--- config.mk ---
export PLATFORM = asap7
export DESIGN_NAME = io_hub_flat
export DESIGN_NICKNAME = d
export VERILOG_FILES = /design/src/rtl/io_hub_if.sv /design/src/rtl/io_hub.sv /design/src/flat_wrapper.sv
export SDC_FILE = /design/constraint.sdc
export NUM_CORES = 1
export LEC_CHECK = 0
export ABC_AREA = 1
export BUFFER_PORTS_ARGS = -buffer_cell BUFx2_ASAP7_75t_R
export CORE_MARGIN = 2
export CORE_UTILIZATION = 55
export CORNER = TC
export DETAILED_ROUTE_END_ITERATION = 10
export PLACE_DENSITY = 0.83
export SLEW_MARGIN = 20
export SYNTH_ARGS = -nofsm -noshare
export SYNTH_HDL_FRONTEND = slang
export SYNTH_SLANG_ARGS = --single-unit
--- constraint.sdc ---
# times in ps, capacitances in fF
create_clock -name clock -period 470 [get_ports clock]
set_clock_uncertainty 15 [all_clocks]
set_input_delay 47 -clock clock [delete_from_list [all_inputs] [get_ports clock]]
set_output_delay 47 -clock clock [all_outputs]
set_load 2 [all_outputs]
--- src/rtl/io_hub_if.sv ---
// ---------------------------------------------------------------------------
// io_hub_if
//   CPU-side register bus of the I/O hub: strobes, byte address, write data
//   and the combinational read data returned to the MemorIO mux.
//
//   master : CPU / address decoder (drives strobes, addr, wdata)
//   slave  : io_hub (returns rdata)
// ---------------------------------------------------------------------------
interface io_hub_if;
  logic        io_read;   // read strobe for this block
  logic        io_write;  // write strobe for this block
  logic [9:0]  addr;      // byte offset, bits [1:0] ignored
  logic [31:0] wdata;     // write data
  logic [31:0] rdata;     // read data, zero when io_read is low

  modport master (output io_read, io_write, addr, wdata, input rdata);
  modport slave  (input io_read, io_write, addr, wdata, output rdata);
endinterface

--- src/rtl/io_hub.sv ---
// ---------------------------------------------------------------------------
// io_hub
//   Memory-mapped I/O block for the single-cycle MIPS core: synchronised
//   switches, a writable LED register, debounced buttons with sticky press
//   flags, and a programmable down-counting timer. irq summarises pending
//   button presses and timer expiry for polling firmware.
//
//   Ports
//     clock   : system clock (CPU domain)
//     rst_n   : asynchronous active-low reset
//     bus     : register bus (io_hub_if.slave)
//     switch  : raw asynchronous switches
//     button  : raw asynchronous active-high buttons
//     led     : LED register
//     irq     : OR of all pending button flags and timer EXPIRED
//
//   Word map: 0 SW, 1 LED, 2 BTN_LEVEL, 3 BTN_PEND (W1C), 4 TIMER_LOAD,
//             5 TIMER_CTRL {EXPIRED(W1C), AUTO, EN}. Others read 0.
// ---------------------------------------------------------------------------
module io_hub #(
  parameter int SW_WIDTH        = 24,
  parameter int LED_WIDTH       = 24,
  parameter int BTN_COUNT       = 5,
  parameter int DEBOUNCE_CYCLES = 230000
) (
  input  logic                 clock,
  input  logic                 rst_n,
  io_hub_if.slave              bus,
  input  logic [SW_WIDTH-1:0]  switch,
  input  logic [BTN_COUNT-1:0] button,
  output logic [LED_WIDTH-1:0] led,
  output logic                 irq
);

  localparam int              CNT_W   = $clog2(DEBOUNCE_CYCLES);
  localparam logic [CNT_W-1:0] CNT_MAX = CNT_W'(DEBOUNCE_CYCLES - 1);
  localparam logic [CNT_W-1:0] CNT_ONE = CNT_W'(1);

  typedef enum logic [7:0] {
    REG_SW    = 8'h00,
    REG_LED   = 8'h01,
    REG_LEVEL = 8'h02,
    REG_PEND  = 8'h03,
    REG_LOAD  = 8'h04,
    REG_CTRL  = 8'h05
  } reg_e;

  typedef struct packed {
    logic expired;
    logic auto_reload;
    logic en;
  } ctrl_t;

  // State
  logic [SW_WIDTH-1:0]  sw_meta_q, sw_sync_q;
  logic [LED_WIDTH-1:0] led_q, led_d;
  logic [BTN_COUNT-1:0] btn_meta_q, btn_sync_q;
  logic [BTN_COUNT-1:0] btn_level_q, btn_level_d;
  logic [BTN_COUNT-1:0] btn_pend_q, btn_pend_d;
  logic [CNT_W-1:0]     btn_cnt_q [BTN_COUNT];
  logic [CNT_W-1:0]     btn_cnt_d [BTN_COUNT];
  logic [31:0]          count_q, count_d;
  logic [31:0]          reload_q, reload_d;
  ctrl_t                ctrl_q, ctrl_d;

  // Decode
  reg_e                 word;
  logic                 wr_led, wr_pend, wr_load, wr_ctrl;
  logic [BTN_COUNT-1:0] btn_rise, btn_clr;
  logic                 expire;
  logic                 unused_addr;

  assign word        = reg_e'(bus.addr[9:2]);
  assign unused_addr = ^bus.addr[1:0];
  assign wr_led      = bus.io_write && (word == REG_LED);
  assign wr_pend     = bus.io_write && (word == REG_PEND);
  assign wr_load     = bus.io_write && (word == REG_LOAD);
  assign wr_ctrl     = bus.io_write && (word == REG_CTRL);
  assign btn_clr     = wr_pend ? bus.wdata[BTN_COUNT-1:0] : '0;

  // Next-state logic
  // NOTE: every variable written below gets a default first, so no path
  // leaves it unassigned and no latch is inferred.
  always_comb begin
    led_d       = led_q;
    btn_level_d = btn_level_q;
    btn_cnt_d   = btn_cnt_q;
    btn_rise    = '0;
    count_d     = count_q;
    reload_d    = reload_q;
    ctrl_d      = ctrl_q;
    expire      = 1'b0;

    if (wr_led) led_d = bus.wdata[LED_WIDTH-1:0];

    // Debounce: a level change is accepted only after the synchronised
    // input has disagreed with the level for DEBOUNCE_CYCLES edges in a row.
    for (int i = 0; i < BTN_COUNT; i++) begin
      if (btn_sync_q[i] == btn_level_q[i]) begin
        btn_cnt_d[i] = '0;
      end else if (btn_cnt_q[i] == CNT_MAX) begin
        btn_level_d[i] = btn_sync_q[i];
        btn_cnt_d[i]   = '0;
        btn_rise[i]    = btn_sync_q[i];
      end else begin
        btn_cnt_d[i] = btn_cnt_q[i] + CNT_ONE;
      end
    end

    // A new press outranks a simultaneous clear of the same bit.
    btn_pend_d = (btn_pend_q & ~btn_clr) | btn_rise;

    // Timer: count == 1 is the expiry tick; count == 0 is a dead stop.
    if (ctrl_q.en) begin
      if (count_q > 32'd1) begin
        count_d = count_q - 32'd1;
      end else if (count_q == 32'd1) begin
        expire  = 1'b1;
        count_d = ctrl_q.auto_reload ? reload_q : '0;
      end
    end

    // A LOAD write overrides whatever the tick chose for count.
    if (wr_load) begin
      reload_d = bus.wdata;
      count_d  = bus.wdata;
    end

    if (wr_ctrl) begin
      ctrl_d.en          = bus.wdata[0];
      ctrl_d.auto_reload = bus.wdata[1];
    end
    ctrl_d.expired = (ctrl_q.expired & ~(wr_ctrl & bus.wdata[2])) | expire;
  end

  // State registers
  // NOTE: sequential state uses non-blocking assignments so every flop
  // samples the pre-edge values regardless of statement order.
  // NOTE: the debounce counter array is reset too, so an interrupted
  // debounce cannot resume after rst_n is released.
  always_ff @(posedge clock or negedge rst_n) begin
    if (!rst_n) begin
      sw_meta_q   <= '0;
      sw_sync_q   <= '0;
      led_q       <= '0;
      btn_meta_q  <= '0;
      btn_sync_q  <= '0;
      btn_level_q <= '0;
      btn_pend_q  <= '0;
      for (int i = 0; i < BTN_COUNT; i++) btn_cnt_q[i] <= '0;
      count_q     <= '0;
      reload_q    <= '0;
      ctrl_q      <= '0;
    end else begin
      sw_meta_q   <= switch;
      sw_sync_q   <= sw_meta_q;
      led_q       <= led_d;
      btn_meta_q  <= button;
      btn_sync_q  <= btn_meta_q;
      btn_level_q <= btn_level_d;
      btn_pend_q  <= btn_pend_d;
      btn_cnt_q   <= btn_cnt_d;
      count_q     <= count_d;
      reload_q    <= reload_d;
      ctrl_q      <= ctrl_d;
    end
  end

  // Combinational read path for the single-cycle core.
  always_comb begin
    bus.rdata = '0;
    if (bus.io_read) begin
      case (word)
        REG_SW:    bus.rdata = 32'(sw_sync_q);
        REG_LED:   bus.rdata = 32'(led_q);
        REG_LEVEL: bus.rdata = 32'(btn_level_q);
        REG_PEND:  bus.rdata = 32'(btn_pend_q);
        REG_LOAD:  bus.rdata = count_q;
        REG_CTRL:  bus.rdata = {29'd0, ctrl_q};
        default:   bus.rdata = '0;
      endcase
    end
  end

  assign led = led_q;
  assign irq = (|btn_pend_q) | ctrl_q.expired;

endmodule

--- src/flat_wrapper.sv ---
// flat-port wrapper written by rule: the top's interface ports become plain ports
module io_hub_flat 
#(
  parameter int SW_WIDTH        = 24,
  parameter int LED_WIDTH       = 24,
  parameter int BTN_COUNT       = 5,
  parameter int DEBOUNCE_CYCLES = 230000
)
  (clock, rst_n, switch, button, led, irq, bus_io_read, bus_io_write, bus_addr, bus_wdata, bus_rdata);
  io_hub_if bus_i ();
  input  logic clock;
  input  logic rst_n;
  input  logic [SW_WIDTH-1:0] switch;
  input  logic [BTN_COUNT-1:0] button;
  output logic [LED_WIDTH-1:0] led;
  output logic irq;
  input wire logic [$bits(bus_i.io_read)-1:0] bus_io_read;
  input wire logic [$bits(bus_i.io_write)-1:0] bus_io_write;
  input wire logic [$bits(bus_i.addr)-1:0] bus_addr;
  input wire logic [$bits(bus_i.wdata)-1:0] bus_wdata;
  output wire logic [$bits(bus_i.rdata)-1:0] bus_rdata;
  assign bus_i.io_read = bus_io_read;
  assign bus_i.io_write = bus_io_write;
  assign bus_i.addr = bus_addr;
  assign bus_i.wdata = bus_wdata;
  assign bus_rdata = bus_i.rdata;
  io_hub #(.SW_WIDTH(SW_WIDTH), .LED_WIDTH(LED_WIDTH), .BTN_COUNT(BTN_COUNT), .DEBOUNCE_CYCLES(DEBOUNCE_CYCLES)) u_core (.clock(clock), .rst_n(rst_n), .bus(bus_i), .switch(switch), .button(button), .led(led), .irq(irq));
endmodule
==> results of run 1 <==
power breakdown:
part | internal [W] | switching [W] | total (W)
Sequential | 0.000506 | 0.0000514 | 0.000557
Clock | 0.000324 | 0.000233 | 0.000556
Combinational | 0.000133 | 0.000173 | 0.000306
Total | 0.000962 | 0.000457 | 0.00142
cells in the mapped netlist, drive strengths merged:
master | count | area share (%)
XOR2 | 22 | 1.7
AOI22 | 24 | 1.7
AOI211 | 3 | 0.25
TIEHI | 1 | 0.021
BUF | 44 | 1.6
AOI21 | 106 | 5.9
INV | 283 | 5.9
AND5 | 4 | 0.22
OAI21 | 72 | 4.0
OR4 | 12 | 0.58
NAND2 | 161 | 6.8
OR5 | 2 | 0.11
AND2 | 77 | 3.2
OA21 | 16 | 0.78
NOR2 | 237 | 10
AND3 | 74 | 3.1
AO21 | 92 | 3.8
OR2 | 6 | 0.25
OA211 | 2 | 0.11
OR3 | 36 | 1.5
NOR3 | 9 | 0.69
DFFASRHQN | 249 | 45
AND4 | 15 | 0.73
XNOR2 | 6 | 0.46
OAI22 | 1 | 0.070
NAND3 | 18 | 1.4
area by class of cell:
type                       instances  area (sq um)  share of cell area, %
multi-input combinational        995          99.2                   38.0
clock buffer                      48          7.87                   3.01
timing repair buffer             427          32.1                   12.3
clock inverter                     4         0.335                  0.128
inverter                         283          12.4                   4.75
tap                              142          4.14                   1.58
tie                              249          10.9                   4.17
sequential                       249          94.4                   36.1
final timing paths:
kind	end	slack, ps	depth (start not counted)
setup / recovery	bus_rdata[19]	68	9
hold / removal	u_core.count_q[27]	2	6
setup reg to reg	u_core.count_q[22]	69	9
hold reg to reg	u_core.sw_sync_q[23]	28	1
max in group asynchronous	u_core.btn_cnt_q[59]	341	6
min in group asynchronous	u_core.btn_cnt_q[34]	15	6
sequential cells by signal (all words and copies together) (netlist names):
signal,count
u_core.sw_sync_q,24
u_core.count_q,32
u_core.led,24
u_core.ctrl_q,3
u_core.btn_sync_q,5
u_core.btn_meta_q,5
u_core.btn_pend_q,5
u_core.reload_q,32
u_core.btn_cnt_q,90
u_core.sw_meta_q,24
u_core.btn_level_q,5
worst register-to-register path, stage by stage (launching register included):
cell         delay [ps]
DFFASRHQNx1          85
NAND2x2              34
NOR2x1               39
AND2x2               39
NAND2x1              23
AOI21x1              20
BUFx6f               35
INVx2                52
AOI21x1              19
AOI21x1              15
per-stage QoR:
step / util (%) / hold WS, ps / instance area (sq um) / worst slack, ps
floorplan: - / 10.8 / 220 / 108
global placement: 62.5 / 31.8 / 233 / 47.9
detailed placement: 62.5 / 32.2 / 233 / 40.6
CTS: 70.0 / 0.339 / 261 / 74.5
global route: 70.1 / 0.193 / 261 / 56.6
finish: 70.1 / 1.91 / 261 / 68.3
layout by cell type, fill, tap and decap left out, types with 16 or more instances in the layout:
cell	Yosys	routed
AND2x2	77	77
NAND3x1	18	18
DFFASRHQNx1	249	249
BUFx8	0	33
OA21x2	16	16
AOI22x1	24	24
NAND2x1	157	157
OR3x1	36	36
OAI21x1	72	72
XOR2x2	22	22
AOI21x1	106	106
BUFx2	38	410
AO21x1	92	92
NOR2x1	234	234
AND3x1	74	74
INVx1	280	280
TIEHIx1	1	249
metal layers:
metal  part of all wire, %  vias up  wire length, um
M3                      52     1174             2520
M2                      31     8700             1520
M5                     4.1        0              200
M6                       0        0                0
M7                       0        -                0
M4                      12      167              599
M1                       -     6038                -
cell families after synthesis:
group | Yosys count | share of synthesized area (%)
other | 1 | 0.0209
buffers and inverters | 327 | 7.56
AOI/OAI and AO/OA | 316 | 16.6
and+or+nand+nor | 651 | 28.6
DFF | 249 | 45.1
xor gates and xnor gates | 28 | 2.14
==> metrics.md, run 1 <==
| Metric | Value |
|---|---|
| Antenna fix cells | `0` |
| Post-Syn Area | `210 sq um` |
| Clk slew on worst S/H paths | `16 ps` |
| Post-CTS Setup Inserts | `0` |
| Cts bufs inserted | `30` |
| M2 usage | `22.5%` |
| Worst skew pair latency | `roughly 110 ps` |
| R2R Path Start | `u_core.count_q[8]` |
| CP startpoint | `bus_addr[7]` |
| Least-Margin Pin Slew | `244 ps` |
| Vias | `16100` |
| Pins over their slew limit | `0` |
| Max VDD drop | `2.59 mV` |
| Cells after DPL | `slightly above 2000` |
| Vias per cell | `6.71` |
| Total congestion overflow | `0` |
| Max frequency | `~2500 MHz` |
| Die width | `23.5 um` |
| Cells after Synth | `1572` |
| Most used cell, CP | `BUFx2` |
| CP bufs+invs | `5` |
| IO buf count | `129` |
| Number of top-level pins | `approximately 130` |
| HP Start | `bus_wdata[27]` |
| Most used routing layer | `M2` |
| Cell Pwr Density | `5430 nW/um^2` |
| Drt drc | `0` |
| M3 usage | `22.3%` |
| Die Area | `553 sq um` |
| Register area share after synthesis | `between 40% and 50%` |
| RSZ-0062 raised after global routing | `false` |
| Setup TNS | `0 ps` |
| CP Data Arrival Time | `~340 ps` |
| Initial Utilization | `56.2%` |
| Period minus WS final | `~400 ps` |
| Largest net degree at the start of global routing | `around 100` |
| Finished Layout Cells | `2397` |
| Max Fanout on Critical Path | `16` |
| Post-CTS Hold Buffers | `268` |
| Synth unique cells | `31` |
| CP startpoint kind | `input port` |
| GR Util All Layers | `10.3%` |
| DRT Pass-1 Iters | `4` |
| P_leak | `197 nW` |
| Total Power | `about 0.0014 W` |
| WL/cell | `2.02 um` |
| Slowest CP cell | `BUFx3` |
| Kind of critical path | `input port to output pin` |
| Area grow syn2layout | `24.8%` |
| Crit share post-route | `between 80% and 90%` |
| WP data required | `408 ps` |
| GRT M4 Usage | `2.36%` |
| Flops & latches, synth | `249` |
| 1st-iter DRT viols | `287` |
| Outcome | `finished clean` |
| Clock buffer depth | `3` |
| Placed wire-length estimate | `3290 um` |
| FP Rows | `71` |
| CP top delay family | `buffers and inverters` |
| Relative slew slack | `23.8%` |
| Die H | `around 24 um` |
| Critical-path cell list | `BUFx2 -> OR4x1 -> INVx2 -> NAND2x1 -> INVx1 -> BUFx3 -> AOI22x1 -> AOI21x1 -> BUFx2` |
| CTS Root Cell | `BUFx4` |
| H-tree levels | `1` |
| Routed WL | `slightly below 5000 um` |
| Max incr delay on CP | `48 ps` |
| Vias in the first global route | `14900` |
| Share of layout cells above drive strength 1 | `27.4%` |
| GPL Wtd Cong | `a little under 0.6` |
| Min-delay worst type | `input port to register` |
| Yosys warns | `1` |
| Fill cells | `1687` |
| Core area | `373 sq um` |
| First-pass GRT wire length | `7610 um` |
| Clock sink count | `249` |
| Setup Viol. Count Final | `0` |
| Post-route ant nets | `0` |
| Max cap viols | `0` |
| CTS tree | `done` |
| Final net count | `2310` |
| Final Hold Fails | `0` |
| CP Capture Type | `output pin` |
| Mean Syn Cell Area | `0.133 sq um` |
Note: power is estimated with default switching activity, not from simulation.
==> inputs of run 2 (changes only) <==
--- a/config.mk
+++ b/config.mk
@@ -8,10 +8,11 @@
 export ABC_AREA = 1
 export BUFFER_PORTS_ARGS = -buffer_cell BUFx2_ASAP7_75t_R
 export CORE_MARGIN = 2
-export CORE_UTILIZATION = 55
+export CORE_UTILIZATION = 45
 export CORNER = TC
 export DETAILED_ROUTE_END_ITERATION = 10
-export PLACE_DENSITY = 0.83
+export PLACE_DENSITY = 0.72
+export REMOVE_ABC_BUFFERS = 1
 export SLEW_MARGIN = 20
 export SYNTH_ARGS = -nofsm -noshare
 export SYNTH_HDL_FRONTEND = slang
==> metrics.md, run 2 (synthesis results as in run 1) <==
| Metric | Value |
|---|---|
| Total Power | `0.00133 W (was 0.00142 W)` |
| CTS tree | `done (unchanged)` |
| Largest net degree at the start of global routing | `115 (was 104)` |
| Sw Ratio | `33.4% (was 32.2%)` |
| Number of top-level pins | `132 (unchanged)` |
| R2R setup slack | `82 ps (was 69 ps)` |
| Vias in the first global route | `14000 (was 14900)` |
| Clock sink count | `249 (unchanged)` |
| WHS Path Cells | `4 (was 6)` |
| Drt drc | `0 (unchanged)` |
| Antenna fix cells | `0 (unchanged)` |
| R2R depth | `9 (unchanged)` |
| HP Start | `bus_wdata[7] (was bus_wdata[27])` |
| CTS Root Cell | `BUFx8 (was BUFx4)` |
| CP Data Arrival Time | `332 ps (was 340 ps)` |
| CP startpoint kind | `input port (unchanged)` |
| Max incr delay on CP | `46 ps (was 48 ps)` |
| R2R Path Start | `u_core.count_q[0] (was u_core.count_q[8])` |
| RSZ-0062 raised after global routing | `false (unchanged)` |
| Most frequent cells in the layout | `BUFx2, INVx1, DFFASRHQNx1, TIEHIx1, NOR2x1 (unchanged)` |
| Hold endpoint | `u_core.led[7] (was u_core.count_q[27])` |
| Internal power | `0.000889 W (was 0.000962 W)` |
| Die width | `25.6 um (was 23.5 um)` |
| Area grow syn2layout | `20.7% (was 24.8%)` |
| Critical-path cell list | `BUFx2 -> OR4x1 -> INVx2 -> NAND2x1 -> INVx1 -> BUFx6f -> AOI211x1 -> AOI21x1 -> BUFx2 (was BUFx2 -> OR4x1 -> INVx2 -> NAND2x1 -> INVx1 -> BUFx3 -> AOI22x1 -> AOI21x1 -> BUFx2)` |
| Top flop regs | `u_core.btn_cnt_q: 90 flops, u_core.count_q: 32 flops, u_core.reload_q: 32 flops (unchanged)` |
| Vias | `15200 (was 16100)` |
| Die H | `25.6 um (was 23.5 um)` |
| Max cap viols | `0 (unchanged)` |
| RR Endpoint | `u_core.count_q[30] (was u_core.count_q[22])` |
| CP Capture Type | `output pin (unchanged)` |
| H-tree levels | `1 (unchanged)` |
| P_leak | `188 nW (was 197 nW)` |
| WL/cell | `2.00 um (was 2.02 um)` |
| Area post-placement | `233 sq um (about the same)` |
| FP Rows | `79 (was 71)` |
| Crit share post-route | `83.8% (was 85.5%)` |
| Finished Layout Cells | `2288 (was 2397)` |
| GPL Wtd Cong | `0.572 (was 0.577)` |
| Setup Viol. Count Final | `0 (unchanged)` |
| Commonest non-fill, non-tap cell in the layout | `BUFx2 (unchanged)` |
| Combinational Power Share | `21.7% (was 21.5%)` |
| IO buf count | `129 (unchanged)` |
| Routed WL | `4570 um (was 4840 um)` |
| Cells after DPL | `2083 (was 2069)` |
| Max reg flops | `90 (unchanged)` |
| Max frequency | `2540 MHz (was 2490 MHz)` |
| Least-Margin Pin Slew | `301 ps (was 244 ps)` |
| Outcome | `finished clean (unchanged)` |
| Flop pwr share | `41.7% (was 39.3%)` |
| 1st-iter DRT viols | `328 (was 287)` |
| Largest register by flop count | `u_core.btn_cnt_q (unchanged)` |
| Final net count | `2197 (was 2310)` |
| Net Switching | `0.000445 W (was 0.000457 W)` |
| Cell Pwr Density | `5280 nW/um^2 (was 5430 nW/um^2)` |
| GR Util All Layers | `8.31% (was 10.3%)` |
| Slowest CP cell | `OR4x1 (was BUFx3)` |
| Max Fanout on Critical Path | `29 (was 16)` |
| Total congestion overflow | `0 (unchanged)` |
| Kind of critical path | `input port to output pin (unchanged)` |
| Clock buffer depth | `3 (unchanged)` |
| Initial Utilization | `45.7% (was 56.2%)` |
| Final Hold Fails | `0 (unchanged)` |
| Cts bufs inserted | `16 (was 30)` |
| Share of layout cells above drive strength 1 | `23.1% (was 27.4%)` |
| Clk slew on worst S/H paths | `17 ps (was 16 ps)` |
| Post-route ant nets | `0 (unchanged)` |
| Period minus WS final | `394 ps (was 402 ps)` |
| Most used cell, CP | `BUFx2 (unchanged)` |
| Final instance area | `253 sq um (was 261 sq um)` |
| Min-delay worst type | `input port to register (unchanged)` |
| WP data required | `408 ps (about the same)` |
| Worst skew pair latency | `88 ps (was 109 ps)` |
| Core area | `458 sq um (was 373 sq um)` |
| Pins over their slew limit | `0 (unchanged)` |
| First-pass GRT wire length | `7200 um (was 7610 um)` |
| Max VDD drop | `5.04 mV (was 2.59 mV)` |
| Clock share of power | `36.6% (was 39.2%)` |
| Die Area | `654 sq um (was 553 sq um)` |
| Vias per cell | `6.64 (was 6.71)` |
| Relative slew slack | `5.91% (was 23.8%)` |
| DRT Pass-1 Iters | `4 (unchanged)` |
| Placed wire-length estimate | `3260 um (was 3290 um)` |
[run 2: changes by cell type in the layout (fill, tap and decap cells not counted)]
cell	previous run	this run
BUFx10	5	2
BUFx16f	0	14
BUFx2	410	306
BUFx24	1	0
BUFx3	14	12
BUFx4	3	0
BUFx6f	9	7
BUFx8	33	8
CKINVDCx5p33	0	1
INVx3	3	2
INVx4	0	1
[run 2: worst max-delay path, delay by kind of cell]
family | cells | cell delay (ps)
buffers and inverters | 5 | 133
and+or+nand+nor | 2 | 90
AOI/OAI and AO/OA | 2 | 57
[run 2: through the flow]
stage	hold WS [ps]	TNS [ps]	worst slack, ps	util (%)
final	2.90	0	76.2	55.2
after detailed placement	32.0	0	49.9	50.9
after floorplan	10.8	-7865	-216	-
after global routing	0.538	0	64.7	55.2
after global placement	31.8	0	52.7	50.9
after CTS	0.107	0	75.5	55.2
[run 2: layout make-up]
cell class	count	area, sq um
inverters	283	12.4
well taps	158	4.61
flip-flops and latches	249	94.4
clock buffers	21	5.74
clock inverters	5	0.671
repair buffers	328	24.9
fillers	2379	206
multi-input cells	995	99.2
tie cells	249	10.9
[run 2: routing by layer]
metal  up-vias  wire [um]  GRT usage, %
M7           -          0             0
M6           0          0             0
M5           4        146          1.61
M4         105        450          1.82
M3         795       2240          17.1
M2        8499       1730          19.9
M1        5800          -             -
[run 2: worst max path at each step]
stage	start	cells after the start	slack, ps	to
after detailed placement	bus_addr[7]	10	50	u_core.count_q[17]
after floorplan	bus_addr[7]	8	-216	u_core.count_q[14]
after CTS	bus_addr[7]	9	75	bus_rdata[4]
final	bus_addr[7]	9	76	bus_rdata[4]
after global routing	bus_addr[7]	9	65	bus_rdata[3]
after global placement	bus_addr[7]	10	53	u_core.count_q[21]
[run 2: power by group through the flow]
stage / clock network, W / logic [W] / registers (W)
6_report: 0.000489 / 0.000289 / 0.000557
5_1_grt: 0.000514 / 0.000305 / 0.000559
4_1_cts: 0.000496 / 0.000288 / 0.000557
3_5_place_dp: 0 / 0.000262 / 0.000567
3_3_place_gp: 0 / 0.000259 / 0.000566
2_1_floorplan: 0 / 0.000208 / 0.000561
[run 2: timing repair]
item | 4_1_cts | 5_1_grt
hold buffers | 179 | 0
setup buffers | 0 | 0
endpoints found under the hold margin | 186 | 0
setup endpoints to repair | 0 | 0
